--- src/rtl/div_seq.sv ---
// ---------------------------------------------------------------------------
// div_seq
//
// Sequential signed divider. Takes a WIDTH-bit two's-complement dividend and
// divisor and runs a radix-2 restoring division on their magnitudes, one
// quotient bit per cycle. It then applies sign correction so that the
// quotient truncates toward zero and the remainder follows the sign of the
// dividend. A start/busy/done handshake frames each operation. Latency from
// the accepting edge to done is WIDTH+1 cycles, whatever the data.
//
// Ports:
//   clk       - rising-edge clock
//   rst_n     - asynchronous active-low reset
//   start     - request a division; only sampled while idle
//   a         - dividend, signed, sampled with start
//   b         - divisor, signed, sampled with start
//   busy      - high while a division is in progress
//   done      - one-cycle pulse when quotient/remainder/div_zero update
//   quotient  - signed quotient, truncated toward zero
//   remainder - signed remainder, sign follows the dividend
//   div_zero  - set with done when b was zero, held until the next start
// ---------------------------------------------------------------------------
module div_seq #(
  parameter int WIDTH = 6
) (
  input  logic             clk,
  input  logic             rst_n,
  input  logic             start,
  input  logic [WIDTH-1:0] a,
  input  logic [WIDTH-1:0] b,
  output logic             busy,
  output logic             done,
  output logic [WIDTH-1:0] quotient,
  output logic [WIDTH-1:0] remainder,
  output logic             div_zero
);

  localparam int CNT_W = $clog2(WIDTH);

  typedef enum logic [1:0] {
    IDLE,
    CALC,
    FIXUP
  } state_t;

  state_t             state_q,     state_d;
  logic [WIDTH-1:0]   dvd_q,       dvd_d;
  logic [WIDTH:0]     dsr_q,       dsr_d;
  logic [WIDTH-1:0]   rem_q,       rem_d;
  logic [CNT_W-1:0]   cnt_q,       cnt_d;
  logic               neg_quo_q,   neg_quo_d;
  logic               neg_rem_q,   neg_rem_d;
  logic               zero_q,      zero_d;
  logic               busy_q,      busy_d;
  logic               done_q,      done_d;
  logic [WIDTH-1:0]   quotient_q,  quotient_d;
  logic [WIDTH-1:0]   remainder_q, remainder_d;
  logic               div_zero_q,  div_zero_d;

  logic [WIDTH-1:0]   abs_a;
  logic [WIDTH-1:0]   abs_b;
  logic [WIDTH-1:0]   rem_sh;
  logic [WIDTH:0]     trial;
  logic               fits;

  // Operand magnitudes and the restoring step.
  // |-2^(WIDTH-1)| = 2^(WIDTH-1) still fits WIDTH bits when read as unsigned,
  // so negating in WIDTH bits is exact for every input.
  // The partial remainder always stays below |b| <= 2^(WIDTH-1), so after the
  // shift it still fits WIDTH bits. The trial subtraction is one bit wider, and
  // its top bit is the borrow: no borrow means the divisor fits.
  always_comb begin
    abs_a  = a[WIDTH-1] ? -a : a;
    abs_b  = b[WIDTH-1] ? -b : b;
    rem_sh = (rem_q << 1) | WIDTH'(dvd_q[WIDTH-1]);
    trial  = {1'b0, rem_sh} - dsr_q;
    fits   = ~trial[WIDTH];
  end

  // Next-state logic for the whole divider.
  // The dividend register doubles as the quotient register: each step shifts
  // one dividend bit out of the top and one quotient bit in at the bottom.
  // A zero divisor runs through the same sequence. Every trial "fits", so the
  // magnitude quotient is all ones and the remainder collects |a|, which sign
  // correction turns back into a. Only the quotient needs forcing to -1.
  always_comb begin
    state_d     = state_q;
    dvd_d       = dvd_q;
    dsr_d       = dsr_q;
    rem_d       = rem_q;
    cnt_d       = cnt_q;
    neg_quo_d   = neg_quo_q;
    neg_rem_d   = neg_rem_q;
    zero_d      = zero_q;
    busy_d      = busy_q;
    done_d      = 1'b0;
    quotient_d  = quotient_q;
    remainder_d = remainder_q;
    div_zero_d  = div_zero_q;

    case (state_q)
      IDLE: begin
        if (start) begin
          dvd_d      = abs_a;
          dsr_d      = {1'b0, abs_b};
          rem_d      = '0;
          cnt_d      = '0;
          neg_quo_d  = a[WIDTH-1] ^ b[WIDTH-1];
          neg_rem_d  = a[WIDTH-1];
          zero_d     = (b == '0);
          div_zero_d = 1'b0;
          busy_d     = 1'b1;
          state_d    = CALC;
        end
      end

      CALC: begin
        rem_d = fits ? trial[WIDTH-1:0] : rem_sh;
        dvd_d = (dvd_q << 1) | WIDTH'(fits);
        cnt_d = cnt_q + CNT_W'(1);
        if (cnt_q == CNT_W'(WIDTH - 1)) begin
          state_d = FIXUP;
        end
      end

      FIXUP: begin
        quotient_d  = zero_q ? '1 : (neg_quo_q ? -dvd_q : dvd_q);
        remainder_d = neg_rem_q ? -rem_q : rem_q;
        div_zero_d  = zero_q;
        done_d      = 1'b1;
        busy_d      = 1'b0;
        state_d     = IDLE;
      end

      default: begin
        busy_d  = 1'b0;
        state_d = IDLE;
      end
    endcase
  end

  // State and output registers. Reset aborts any division in flight and
  // clears every register, so an aborted operation never produces done.
  always_ff @(posedge clk or negedge rst_n) begin
    if (!rst_n) begin
      state_q     <= IDLE;
      dvd_q       <= '0;
      dsr_q       <= '0;
      rem_q       <= '0;
      cnt_q       <= '0;
      neg_quo_q   <= 1'b0;
      neg_rem_q   <= 1'b0;
      zero_q      <= 1'b0;
      busy_q      <= 1'b0;
      done_q      <= 1'b0;
      quotient_q  <= '0;
      remainder_q <= '0;
      div_zero_q  <= 1'b0;
    end else begin
      state_q     <= state_d;
      dvd_q       <= dvd_d;
      dsr_q       <= dsr_d;
      rem_q       <= rem_d;
      cnt_q       <= cnt_d;
      neg_quo_q   <= neg_quo_d;
      neg_rem_q   <= neg_rem_d;
      zero_q      <= zero_d;
      busy_q      <= busy_d;
      done_q      <= done_d;
      quotient_q  <= quotient_d;
      remainder_q <= remainder_d;
      div_zero_q  <= div_zero_d;
    end
  end

  assign busy      = busy_q;
  assign done      = done_q;
  assign quotient  = quotient_q;
  assign remainder = remainder_q;
  assign div_zero  = div_zero_q;

endmodule

--- config.mk ---
export PLATFORM = asap7
export DESIGN_NAME = div_seq
export DESIGN_NICKNAME = d
export VERILOG_FILES = /design/src/rtl/div_seq.sv
export SDC_FILE = /design/constraint.sdc
export NUM_CORES = 1
export LEC_CHECK = 0
export BUFFER_PORTS_ARGS = -buffer_cell BUFx4_ASAP7_75t_R
export CAP_MARGIN = 5
export CORE_MARGIN = 1
export CORE_UTILIZATION = 41
export CORNER = TC
export DETAILED_ROUTE_END_ITERATION = 12
export HOLD_SLACK_MARGIN = 10.0
export PLACE_DENSITY_LB_ADDON = 0.08
export REMOVE_ABC_BUFFERS = 1
export SLEW_MARGIN = 0
export SYNTH_ARGS = -nofsm -noshare
export SYNTH_HDL_FRONTEND = slang
export SYNTH_SLANG_ARGS = --single-unit
--- constraint.sdc ---
# times in ps, capacitances in fF
create_clock -name clk -period 770 [get_ports clk]
set_clock_uncertainty 20 [all_clocks]
set_input_delay 38.5 -clock clk [delete_from_list [all_inputs] [get_ports clk]]
set_output_delay 38.5 -clock clk [all_outputs]
set_load 1 [all_outputs]
==> results of run 1 <==
cells in the final DEF, fill, tap and decap left out, types with 2 or more instances in the layout:
cell type	count
OR3x1	7
XNOR2x2	14
AND2x2	8
XNOR2x1	2
OR2x2	5
NAND3x1	2
INVx2	4
NAND2x1	13
BUFx2	25
OA21x2	18
AO221x1	6
DFFASRHQNx1	41
AND4x1	2
AO32x1	6
OAI22x1	5
AO21x1	23
AND3x1	15
TIEHIx1	41
BUFx4	29
OR4x1	4
INVx1	30
XOR2x2	3
INVx3	2
AOI22x1	5
NOR2x1	5
MAJx2	4
AOI21x1	7
OAI21x1	10
cell families after synthesis:
family,share of synthesized area (%)
xor gates and xnor gates,8.25
AOI/OAI and AO/OA,25.0
other,0.117
and+or+nand+nor,15.9
DFF,41.7
buffers and inverters,7.11
adders and majority gates,1.95
registers in the layout (all words and copies together) (netlist names):
name       count
neg_rem_q      1
dvd_q          6
rem_q          6
busy           1
done           1
neg_quo_q      1
dsr_q          6
cnt_q          3
quotient       6
div_zero       1
state_q        2
zero_q         1
remainder      6
worst min path at each step:
stage / endpoint / slack, ps / depth (start not counted)
after floorplan: busy$_DFFE_PN0P_ / -3 / 0
after global placement: quotient[1]$_DFFE_PN0P_ / 37 / 1
after detailed placement: quotient[1]$_DFFE_PN0P_ / 37 / 1
after CTS: dvd_q[3]$_DFFE_PN0P_ / 10 / 4
after global routing: dvd_q[3]$_DFFE_PN0P_ / 11 / 4
final: dvd_q[3]$_DFFE_PN0P_ / 12 / 4
stage by stage:
step	cell area [um2]	util (%)	total power [W]	hold slack (ps)
2_1_floorplan	38.0	-	0.000299	-2.66
3_3_place_gp	43.0	47.9	0.000340	37.4
3_5_place_dp	43.0	47.9	0.000340	37.4
4_1_cts	45.1	50.2	0.000373	10.3
5_1_grt	45.1	50.2	0.000388	10.7
6_report	45.1	50.2	0.000372	11.6
timing repair:
action | 4_1_cts | 5_1_grt
setup buffers | 0 | 0
gates resized for setup | 0 | 0
hold endpoints to repair | 54 | 0
hold buffers | 19 | 0
cell type report:
cell class	instances	area (um2)
clock buffer	7	0.612
inverter	35	1.62
sequential	41	15.5
fill	500	44.7
timing repair buffer	48	4.34
tie	41	1.79
multi-input combinational	171	19.1
clock inverter	1	0.0729
tap	70	2.04
routing by layer:
layer,global-route usage (%),part of all wire [%],up-vias
M1,-,-,1019
M2,15.6,42,1453
M3,13.3,49,91
M4,1.67,6.0,18
M5,1.98,2.6,0
M6,0,0,0
M7,0,0,-
synthesized netlist by cell type, types with 2 or more instances:
cell	n	area share, %
AND2x2	8	1.9
AND3x1	15	3.5
AND4x1	2	0.55
AO21x1	23	5.4
AO221x1	6	2.3
AO32x1	6	1.9
AOI21x1	7	2.2
AOI22x1	5	2.0
BUFx2	11	2.1
DFFASRHQNx1	41	42
INVx1	30	3.5
INVx2	4	0.63
MAJx2	4	1.4
NAND2x1	13	3.0
NAND3x1	2	0.86
NOR2x1	5	1.2
OA21x2	18	4.9
OAI21x1	10	3.1
OAI22x1	5	2.0
OR2x2	5	1.2
OR3x1	7	1.6
OR4x1	4	1.1
XNOR2x1	2	0.94
XNOR2x2	14	6.0
XOR2x2	3	1.3
worst reg2reg max path, stage delays in order, from the launching register on:
cell	delay, ps
DFFASRHQNx1	112
INVx1	47
NAND2x1	77
INVx1	47
AND3x1	31
AOI21x1	12
power by group through the flow:
stage / clock, W / sequential [W] / combinational, W
after floorplan: 0 / 0.000127 / 0.000172
after global placement: 0 / 0.000133 / 0.000207
after detailed placement: 0 / 0.000133 / 0.000207
after CTS: 0.0000339 / 0.000130 / 0.000209
after global routing: 0.0000357 / 0.000133 / 0.000220
final: 0.0000335 / 0.000130 / 0.000208
==> flow_summary.yaml, run 1 <==
place:
  post-dp-hpwl_um: 527
  gp_congestion: 0.536
  post-place-ws_ps: 410
  io_buffers: 29
  dp_cells: 387
worst_setup_path:
  critPathMaxStageDelay_ps: 112
  r2r_slack_ps: 406
  timing.rr.start: "state_q[1]$_DFFE_PN0P_"
  crit_arrival_ps: 380
  crit_cells: 5
  worst_setup_path_end_kind: "flip-flop"
  crit_slowest_cell: "DFFASRHQNx1"
  cp-startpoint: "state_q[1]$_DFFE_PN0P_"
  worstPathCellList: "INVx1 > NAND2x1 > INVx1 > AND3x1 > AOI21x1"
  start_kind: "flip-flop"
  crit_end: "quotient[0]$_DFFE_PN0P_"
  crit_path_frequent_cell: "INVx1"
  path_buf_inv: 2
  critPathKind: "flip-flop to flip-flop"
  critPathRequiredTime_ps: 785
  cp_top_family: "flip-flops"
  cp_max_fo: 14
  reg2reg_depth: 5
  reg2reg_to: "quotient[0]$_DFFE_PN0P_"
power:
  pwr_density_cell_nw_per_um2: 8250
  p_int_w: 0.000222
  seq_power_share_pct: 35.0
  p_switching_w: 0.000150
  power_frac_clock_pct: 9.0
  comb_power_share_pct: 56.0
  ir_drop_uv: 1730
  leakage_nw: 29.9
  p_sw_share_pct: 40.4
sta:
  fin_setup_tns_ps: 0
  layout_min_cycle_time_ps: 364
  finalHoldViolations: 0
  max_freq_ghz: 2.74
  fin_crit_sh_pct: 47.3
  worst_slew_pin_slew_ps: 199
  postLayoutSetupSlackWorst_ps: 406
  maxSlewHeadroom_pct: 37.9
  rsz0062_at_grt: "false"
  slew_viol_final: 0
  setup_viol: 0
detailed_routing:
  postRouteAntennaNets: 0
  routed_wl_um: 695
  drc: 0
  drtIter0Drc: 78
  viasPerCell: 6.23
  post_drt_wl_per_cell_um: 1.68
  drt-m2-wl_um: 292
  firstDrtPassIters: 2
  wl_m3_um: 341
  wl_m4_um: 42
  num_vias: 2581
clock_tree:
  cts_max_level: 2
  numCtsBuffers: 5
  path_clk_slew_ps: 39
  clock_path_buffers: 2
  cts_root_buffer: "BUFx2"
  cts_tree: "done"
  clk_latency_ps: 54
  numClockSinks: 41
logic_synthesis:
  syn_area_per_cell_um2: 0.143
  synth_area_um2: 37.3
  postSynthCellCount: 261
  synth_seq_cells: 41
  synth_ff_type: "DFFASRHQNx1"
  synth.distinct_cells: 36
  yosysWarnings: 1
  synth-seq-area-share_pct: 41.7
  async_flop_share_pct: 100
run:
  maxCapViolations: 0
floorplanning:
  start_util_pct: 41.5
  core_area_um2: 89.8
  die_x_um: 11.5
  rows: 35
  ioPinCount: 30
  die_area_um2: 133
  dieHeight_um: 11.5
global_route:
  grt_max_degree: 42
  grt_usage_pct: 6.67
  grt_pass1_vias: 2397
  grt.overflow.total: 0
  grt_pass1_wl_um: 1160
hold_path:
  hp-class: "input pin to flip-flop"
  hold_start: "start"
finish:
  finish.net_count: 359
  drive_above_1_share_pct: 33.7
  insertedDiodeCount: 0
  syn_to_final_growth_pct: 20.9
  stdcell_count: 414
status:
  status: "finished clean"
Power figures use the tool's default switching activity.
==> run 2, diff against run 1 <==
ABC_AREA = 1   (was default)
clock period = 300 ps   (was 770 ps; I/O delays follow)
==> run 2 against run 1 <==
Effect of this change: the run now ends with setup timing unresolved; first-iteration DRC count decreased by 40%; fmax increased by 20%; sequential share of layout area decreased by 3.5 points; final area increased by 11%; synthesized cell count increased by 12%; hold slack improved by 2.6 ps; register-to-register slack got worse by 410 ps; sequential power increased by 150%; non-clock buffer count increased by 44; critical path depth increased by 6.
==> flow_summary.yaml, run 2 <==
worst_setup_path:
  r2r_slack_ps: -3
  timing.rr.start: "dvd_q[5]$_DFFE_PN0P_"
  critPathRequiredTime_ps: 317
  cp_max_fo: 3
  critPathKind: "flip-flop to flip-flop"
  reg2reg_depth: 11
  reg2reg_to: "rem_q[4]$_DFFE_PN0P_"
  start_kind: "flip-flop"
  cp-startpoint: "dvd_q[5]$_DFFE_PN0P_"
  worst_setup_path_end_kind: "flip-flop"
  crit_arrival_ps: 320
finish:
  syn_to_final_growth_pct: 31.4
  stdcell_count: 496
  final_cell_mix: "INVx1, BUFx2, DFFASRHQNx1, TIEHIx1"
  finalInstanceArea_um2: 50.2
  final_common_cell: "INVx1"
  drive_above_1_share_pct: 35.0
  insertedDiodeCount: 0
  finish.net_count: 441
clock_tree:
  path_clk_slew_ps: 39
  numCtsBuffers: 5
  cts_tree: "done"
  clk_latency_ps: 55
  clock_path_buffers: 2
  numClockSinks: 41
  cts_root_buffer: "BUFx2"
  cts_max_level: 2
logic_synthesis:
  syn_area_per_cell_um2: 0.130
  synth_common_cells: "INVx1, DFFASRHQNx1, AO21x1, NOR2x1, NAND2x1"
  synth_seq_cells: 41
  synthMostInstantiatedCell: "INVx1"
  yosys-top-cells-area: "DFFASRHQNx1, AO21x1, NOR2x1, INVx1, XOR2x2"
  async_flop_share_pct: 100
  synth.top_cell.area_share_pct: 40.7
  postSynthCellCount: 293
  yosysWarnings: 1
  synth_ff_type: "DFFASRHQNx1"
  synth_area_um2: 38.2
  synth_top_area_cell: "DFFASRHQNx1"
  synth-seq-area-share_pct: 40.7
  synth.distinct_cells: 34
floorplanning:
  dieHeight_um: 11.7
  die_area_um2: 136
  ioPinCount: 30
  die_x_um: 11.7
  rows: 35
  start_util_pct: 42.0
  core_area_um2: 90.8
place:
  post-dp-hpwl_um: 540
  post-place-ws_ps: -8.36
  placed_cell_area_um2: 46.1
  io_buffers: 29
  gp_congestion: 0.524
  dp_cells: 445
sta:
  postLayoutSetupSlackWorst_ps: -2.54
  whs_ps: 14.2
  layout_min_cycle_time_ps: 303
  fin_crit_sh_pct: 101
  maxSlewHeadroom_pct: 42.5
  rsz0062_at_grt: "true"
  slew_viol_final: 0
  max_freq_ghz: 3.31
  finalHoldViolations: 0
  worst_slew_pin_slew_ps: 184
  setup_viol: 1
global_route:
  grt_pass1_wl_um: 1220
  grt.overflow.total: 0
  grt_usage_pct: 6.85
  grt_pass1_vias: 2686
  grt_max_degree: 42
detailed_routing:
  postRouteAntennaNets: 0
  drc: 0
  drtIter0Drc: 47
  firstDrtPassIters: 3
  num_vias: 2771
  viasPerCell: 5.59
  routed_wl_um: 709
  post_drt_wl_per_cell_um: 1.43
hold_path:
  hold_start: "b[0]"
  hp-class: "input pin to flip-flop"
  min_to: "dsr_q[0]$_DFFE_PN0P_"
  holdPathStages: 5
power:
  leakage_nw: 34.7
  pwr_density_cell_nw_per_um2: 23400
  ir_drop_uv: 5260
  total_power_w: 0.00118
status:
  status: "finished with violations"
  violations: "setup timing"
run:
  maxCapViolations: 0
[run 2: cell types whose count changed in the layout (fill, tap and decap cells not counted), moves of 4 or more]
cell	previous run	this run
XOR2x2	3	14
OA21x2	18	12
AND2x2	8	4
AO21x1	23	35
BUFx2	25	45
AND3x1	15	9
NOR2x1	5	35
AO221x1	6	0
BUFx3	0	22
XNOR2x2	14	2
INVx1	30	56
[run 2: power breakdown]
part / internal, W / switching (W) / leakage (nW)
Clock: 0.0000443 / 0.0000559 / 1.01
Combinational: 0.000386 / 0.000370 / 26.8
Sequential: 0.000253 / 0.0000677 / 6.86
[run 2: repair_timing]
action | in CTS | in global routing
gates cloned | 1 | 0
gates resized for setup | 1 | 0
pin swaps | 10 | 7
hold endpoints to repair | 60 | 0
endpoints found under the setup margin | 7 | 7
setup buffers | 1 | 1
hold buffers | 40 | 0
[run 2: metrics by stage]
step	utilization, %	TNS, ps
floorplan	-	-205
global route	55.2	-65.9
CTS	55.2	-20.3
global placement	50.8	-6.59
finish	55.2	-2.54
detailed placement	50.8	-23.3
[run 2: layout make-up]
class / instances / area [um2]
Multi-Input combinational cell: 182 / 19.2
Sequential cell: 41 / 15.5
Fill cell: 528 / 40.6
Tap cell: 70 / 2.04
Tie cell: 41 / 1.79
Clock inverter: 1 / 0.102
Inverter: 62 / 2.84
Clock buffer: 7 / 0.744
Timing Repair Buffer: 92 / 7.95
[run 2: per-layer routing]
| metal | wire length (um) | vias up | track usage, % | share of wire (%) |
|---|---|---|---|---|
| M6 | 0 | 0 | 0 | 0 |
| M1 | - | 1156 | - | - |
| M5 | 15 | 0 | 1.87 | 2.1 |
| M7 | 0 | - | 0 | 0 |
| M3 | 360 | 90 | 14.5 | 51 |
| M4 | 45 | 13 | 1.80 | 6.3 |
| M2 | 288 | 1512 | 15.1 | 41 |
[run 2: cells by family (layout without fill, tap and decap cells)]
| family | count (synthesis) | after routing | share of synthesized area [%] |
|---|---|---|---|
| compound gates | 84 | 85 | 23.3 |
| simple gates | 78 | 78 | 18.6 |
| other cells | 1 | 41 | 0.115 |
| flops | 41 | 41 | 40.7 |
| xor+xnor | 17 | 17 | 7.18 |
| buf+inv | 70 | 162 | 9.28 |
| fa+ha+maj | 2 | 2 | 0.878 |
[run 2: worst max-delay path: stages, from the launching register on]
cell and delay, ps:
DFFASRHQNx1 66, INVx1 16, NOR2x1 17, INVx2 11, FAx1 26, INVx1 16, NAND2x1 14, AOI21x1 17
BUFx3 23, XOR2x2 32, NOR2x1 11, OAI21x1 14
[run 2: worst max-delay path by stage]
stage | endpoint | slack (ps) | depth (start not counted)
2_1_floorplan | rem_q[3]$_DFFE_PN0P_ | -28 | 10
3_3_place_gp | rem_q[4]$_DFFE_PN0P_ | -3 | 10
3_5_place_dp | rem_q[3]$_DFFE_PN0P_ | -8 | 10
4_1_cts | rem_q[4]$_DFFE_PN0P_ | -9 | 11
5_1_grt | rem_q[4]$_DFFE_PN0P_ | -18 | 11
6_report | rem_q[4]$_DFFE_PN0P_ | -3 | 11
==> run 3, diff against run 2 <==
CELL_PAD_IN_SITES_DETAIL_PLACEMENT = 0   (was default)
CELL_PAD_IN_SITES_GLOBAL_PLACEMENT = 2   (was default)
CORE_UTILIZATION = 35   (was 41)
==> run 3 against run 2 <==
Effect of this change: sequential cell count is the same; critical path type unchanged; core utilization shrank 8.0 points; cell count grew 1.2%; sequential power is essentially flat; the flow now finishes without violations; hold slack gained 0.12 ps; clock-buffer cell count shrank 1; first-iteration DRC count shrank 77%; register-to-register slack gained 4 ps; highest routed layer unchanged; largest cell class unchanged.
==> flow_summary.yaml, run 3 (synthesis results as in run 2) <==
status:
  status: "finished clean"
detailed_routing:
  postRouteAntennaNets: 0
  firstDrtPassIters: 3
  drtIter0Drc: 11
  drc: 0
  routed_wl_um: 728
  post_drt_wl_per_cell_um: 1.45
  viasPerCell: 5.58
  num_vias: 2803
floorplanning:
  dieHeight_um: 12.4
  core_area_um2: 106
  die_area_um2: 155
  rows: 38
  start_util_pct: 35.9
  die_x_um: 12.4
  ioPinCount: 30
sta:
  worst_slew_pin_slew_ps: 195
  layout_min_cycle_time_ps: 299
  finalHoldViolations: 0
  maxSlewHeadroom_pct: 39.2
  postLayoutSetupSlackWorst_ps: 1.43
  max_freq_ghz: 3.35
  fin_crit_sh_pct: 99.5
  fin_setup_tns_ps: 0
  slew_viol_final: 0
  setup_viol: 0
  rsz0062_at_grt: "true"
place:
  io_buffers: 29
  gp_congestion: 0.519
  post-place-ws_ps: -10.7
  dp_cells: 452
  post-dp-hpwl_um: 556
clock_tree:
  cts_max_level: 2
  numCtsBuffers: 5
  clock_path_buffers: 2
  path_clk_slew_ps: 38
  numClockSinks: 41
  clk_latency_ps: 56
  cts_tree: "done"
  cts_root_buffer: "BUFx2"
power:
  total_power_w: 0.00116
  leakage_nw: 34.5
  pwr_density_cell_nw_per_um2: 23200
  ir_drop_uv: 6940
global_route:
  grt_pass1_vias: 2644
  grt_max_degree: 42
  grt_pass1_wl_um: 1240
  grt_usage_pct: 6.35
  grt.overflow.total: 0
finish:
  stdcell_count: 502
  postLayoutCoreUtil_pct: 47.2
  final_cell_mix: "INVx1, BUFx2, DFFASRHQNx1, TIEHIx1"
  insertedDiodeCount: 0
  finish.net_count: 442
  syn_to_final_growth_pct: 31.6
  drive_above_1_share_pct: 35.0
  fill_cells: 628
  final_common_cell: "INVx1"
worst_setup_path:
  critPathKind: "flip-flop to flip-flop"
  worst_setup_path_end_kind: "flip-flop"
  critPathRequiredTime_ps: 319
  start_kind: "flip-flop"
  crit_arrival_ps: 318
  cp_max_fo: 3
hold_path:
  hp-class: "input pin to flip-flop"
run:
  maxCapViolations: 0
run 3: routing by layer:
layer / GRT usage (%) / vias up / wire length [um]
M1: - / 1156 / -
M2: 15.1 / 1535 / 321
M3: 12.3 / 93 / 342
M4: 1.95 / 19 / 45
M5: 1.88 / 0 / 18
M6: 0 / 0 / 0
M7: 0 / - / 0
run 3: final timing paths:
path	end	slack [ps]	startpoint	cells after the start
setup / recovery	rem_q[4]$_DFFE_PN0P_	1	dvd_q[5]$_DFFE_PN0P_	11
hold / removal	dsr_q[5]$_DFFE_PN0P_	14	b[5]	5
setup reg to reg	rem_q[4]$_DFFE_PN0P_	1	dvd_q[5]$_DFFE_PN0P_	11
hold reg to reg	div_zero$_DFFE_PN0P_	46	div_zero$_DFFE_PN0P_	2
max in group asynchronous	remainder[3]$_DFFE_PN0P_	195	rst_n	4
min in group asynchronous	cnt_q[2]$_DFFE_PN0P_	15	rst_n	4
run 3: cell type report:
class | instances | area [um2] | area share, %
clock buffers | 6 | 0.569 | 1.13
clock inverters | 1 | 0.0729 | 0.145
inverters | 62 | 2.84 | 5.66
multi-input cells | 182 | 19.2 | 38.2
flip-flops and latches | 41 | 15.5 | 30.9
well taps | 76 | 2.22 | 4.41
tie cells | 41 | 1.79 | 3.57
repair buffers | 93 | 8.03 | 16.0
run 3: through the flow:
| stage | hold WS, ps | area, um2 |
|---|---|---|
| after CTS | 10.8 | 50.2 |
| after global routing | 11.3 | 50.2 |
| after floorplan | -26.2 | 39.2 |
| after detailed placement | 17.2 | 46.4 |
| final | 14.3 | 50.2 |
| after global placement | 18.2 | 46.4 |
run 3: power by group:
group,switching (W),internal [W]
clock,0.0000546,0.0000324
combinational,0.000368,0.000388
sequential,0.0000671,0.000253
total,0.000489,0.000674
run 3: what timing repair did:
item	CTS	global route
setup buffers	1	1
endpoints found under the setup margin	7	7
gates resized for setup	1	0
pin swaps	10	7
hold endpoints to repair	60	0
gates cloned	1	0
hold buffers	40	0
run 3: worst max-delay path, cell delays in order (launching register included):
cell	delay (ps)
DFFASRHQNx1	66
INVx1	16
NOR2x1	17
INVx2	10
FAx1	26
INVx1	16
NAND2x1	15
AOI21x1	17
BUFx3	23
XOR2x2	32
NOR2x1	11
OAI21x1	14
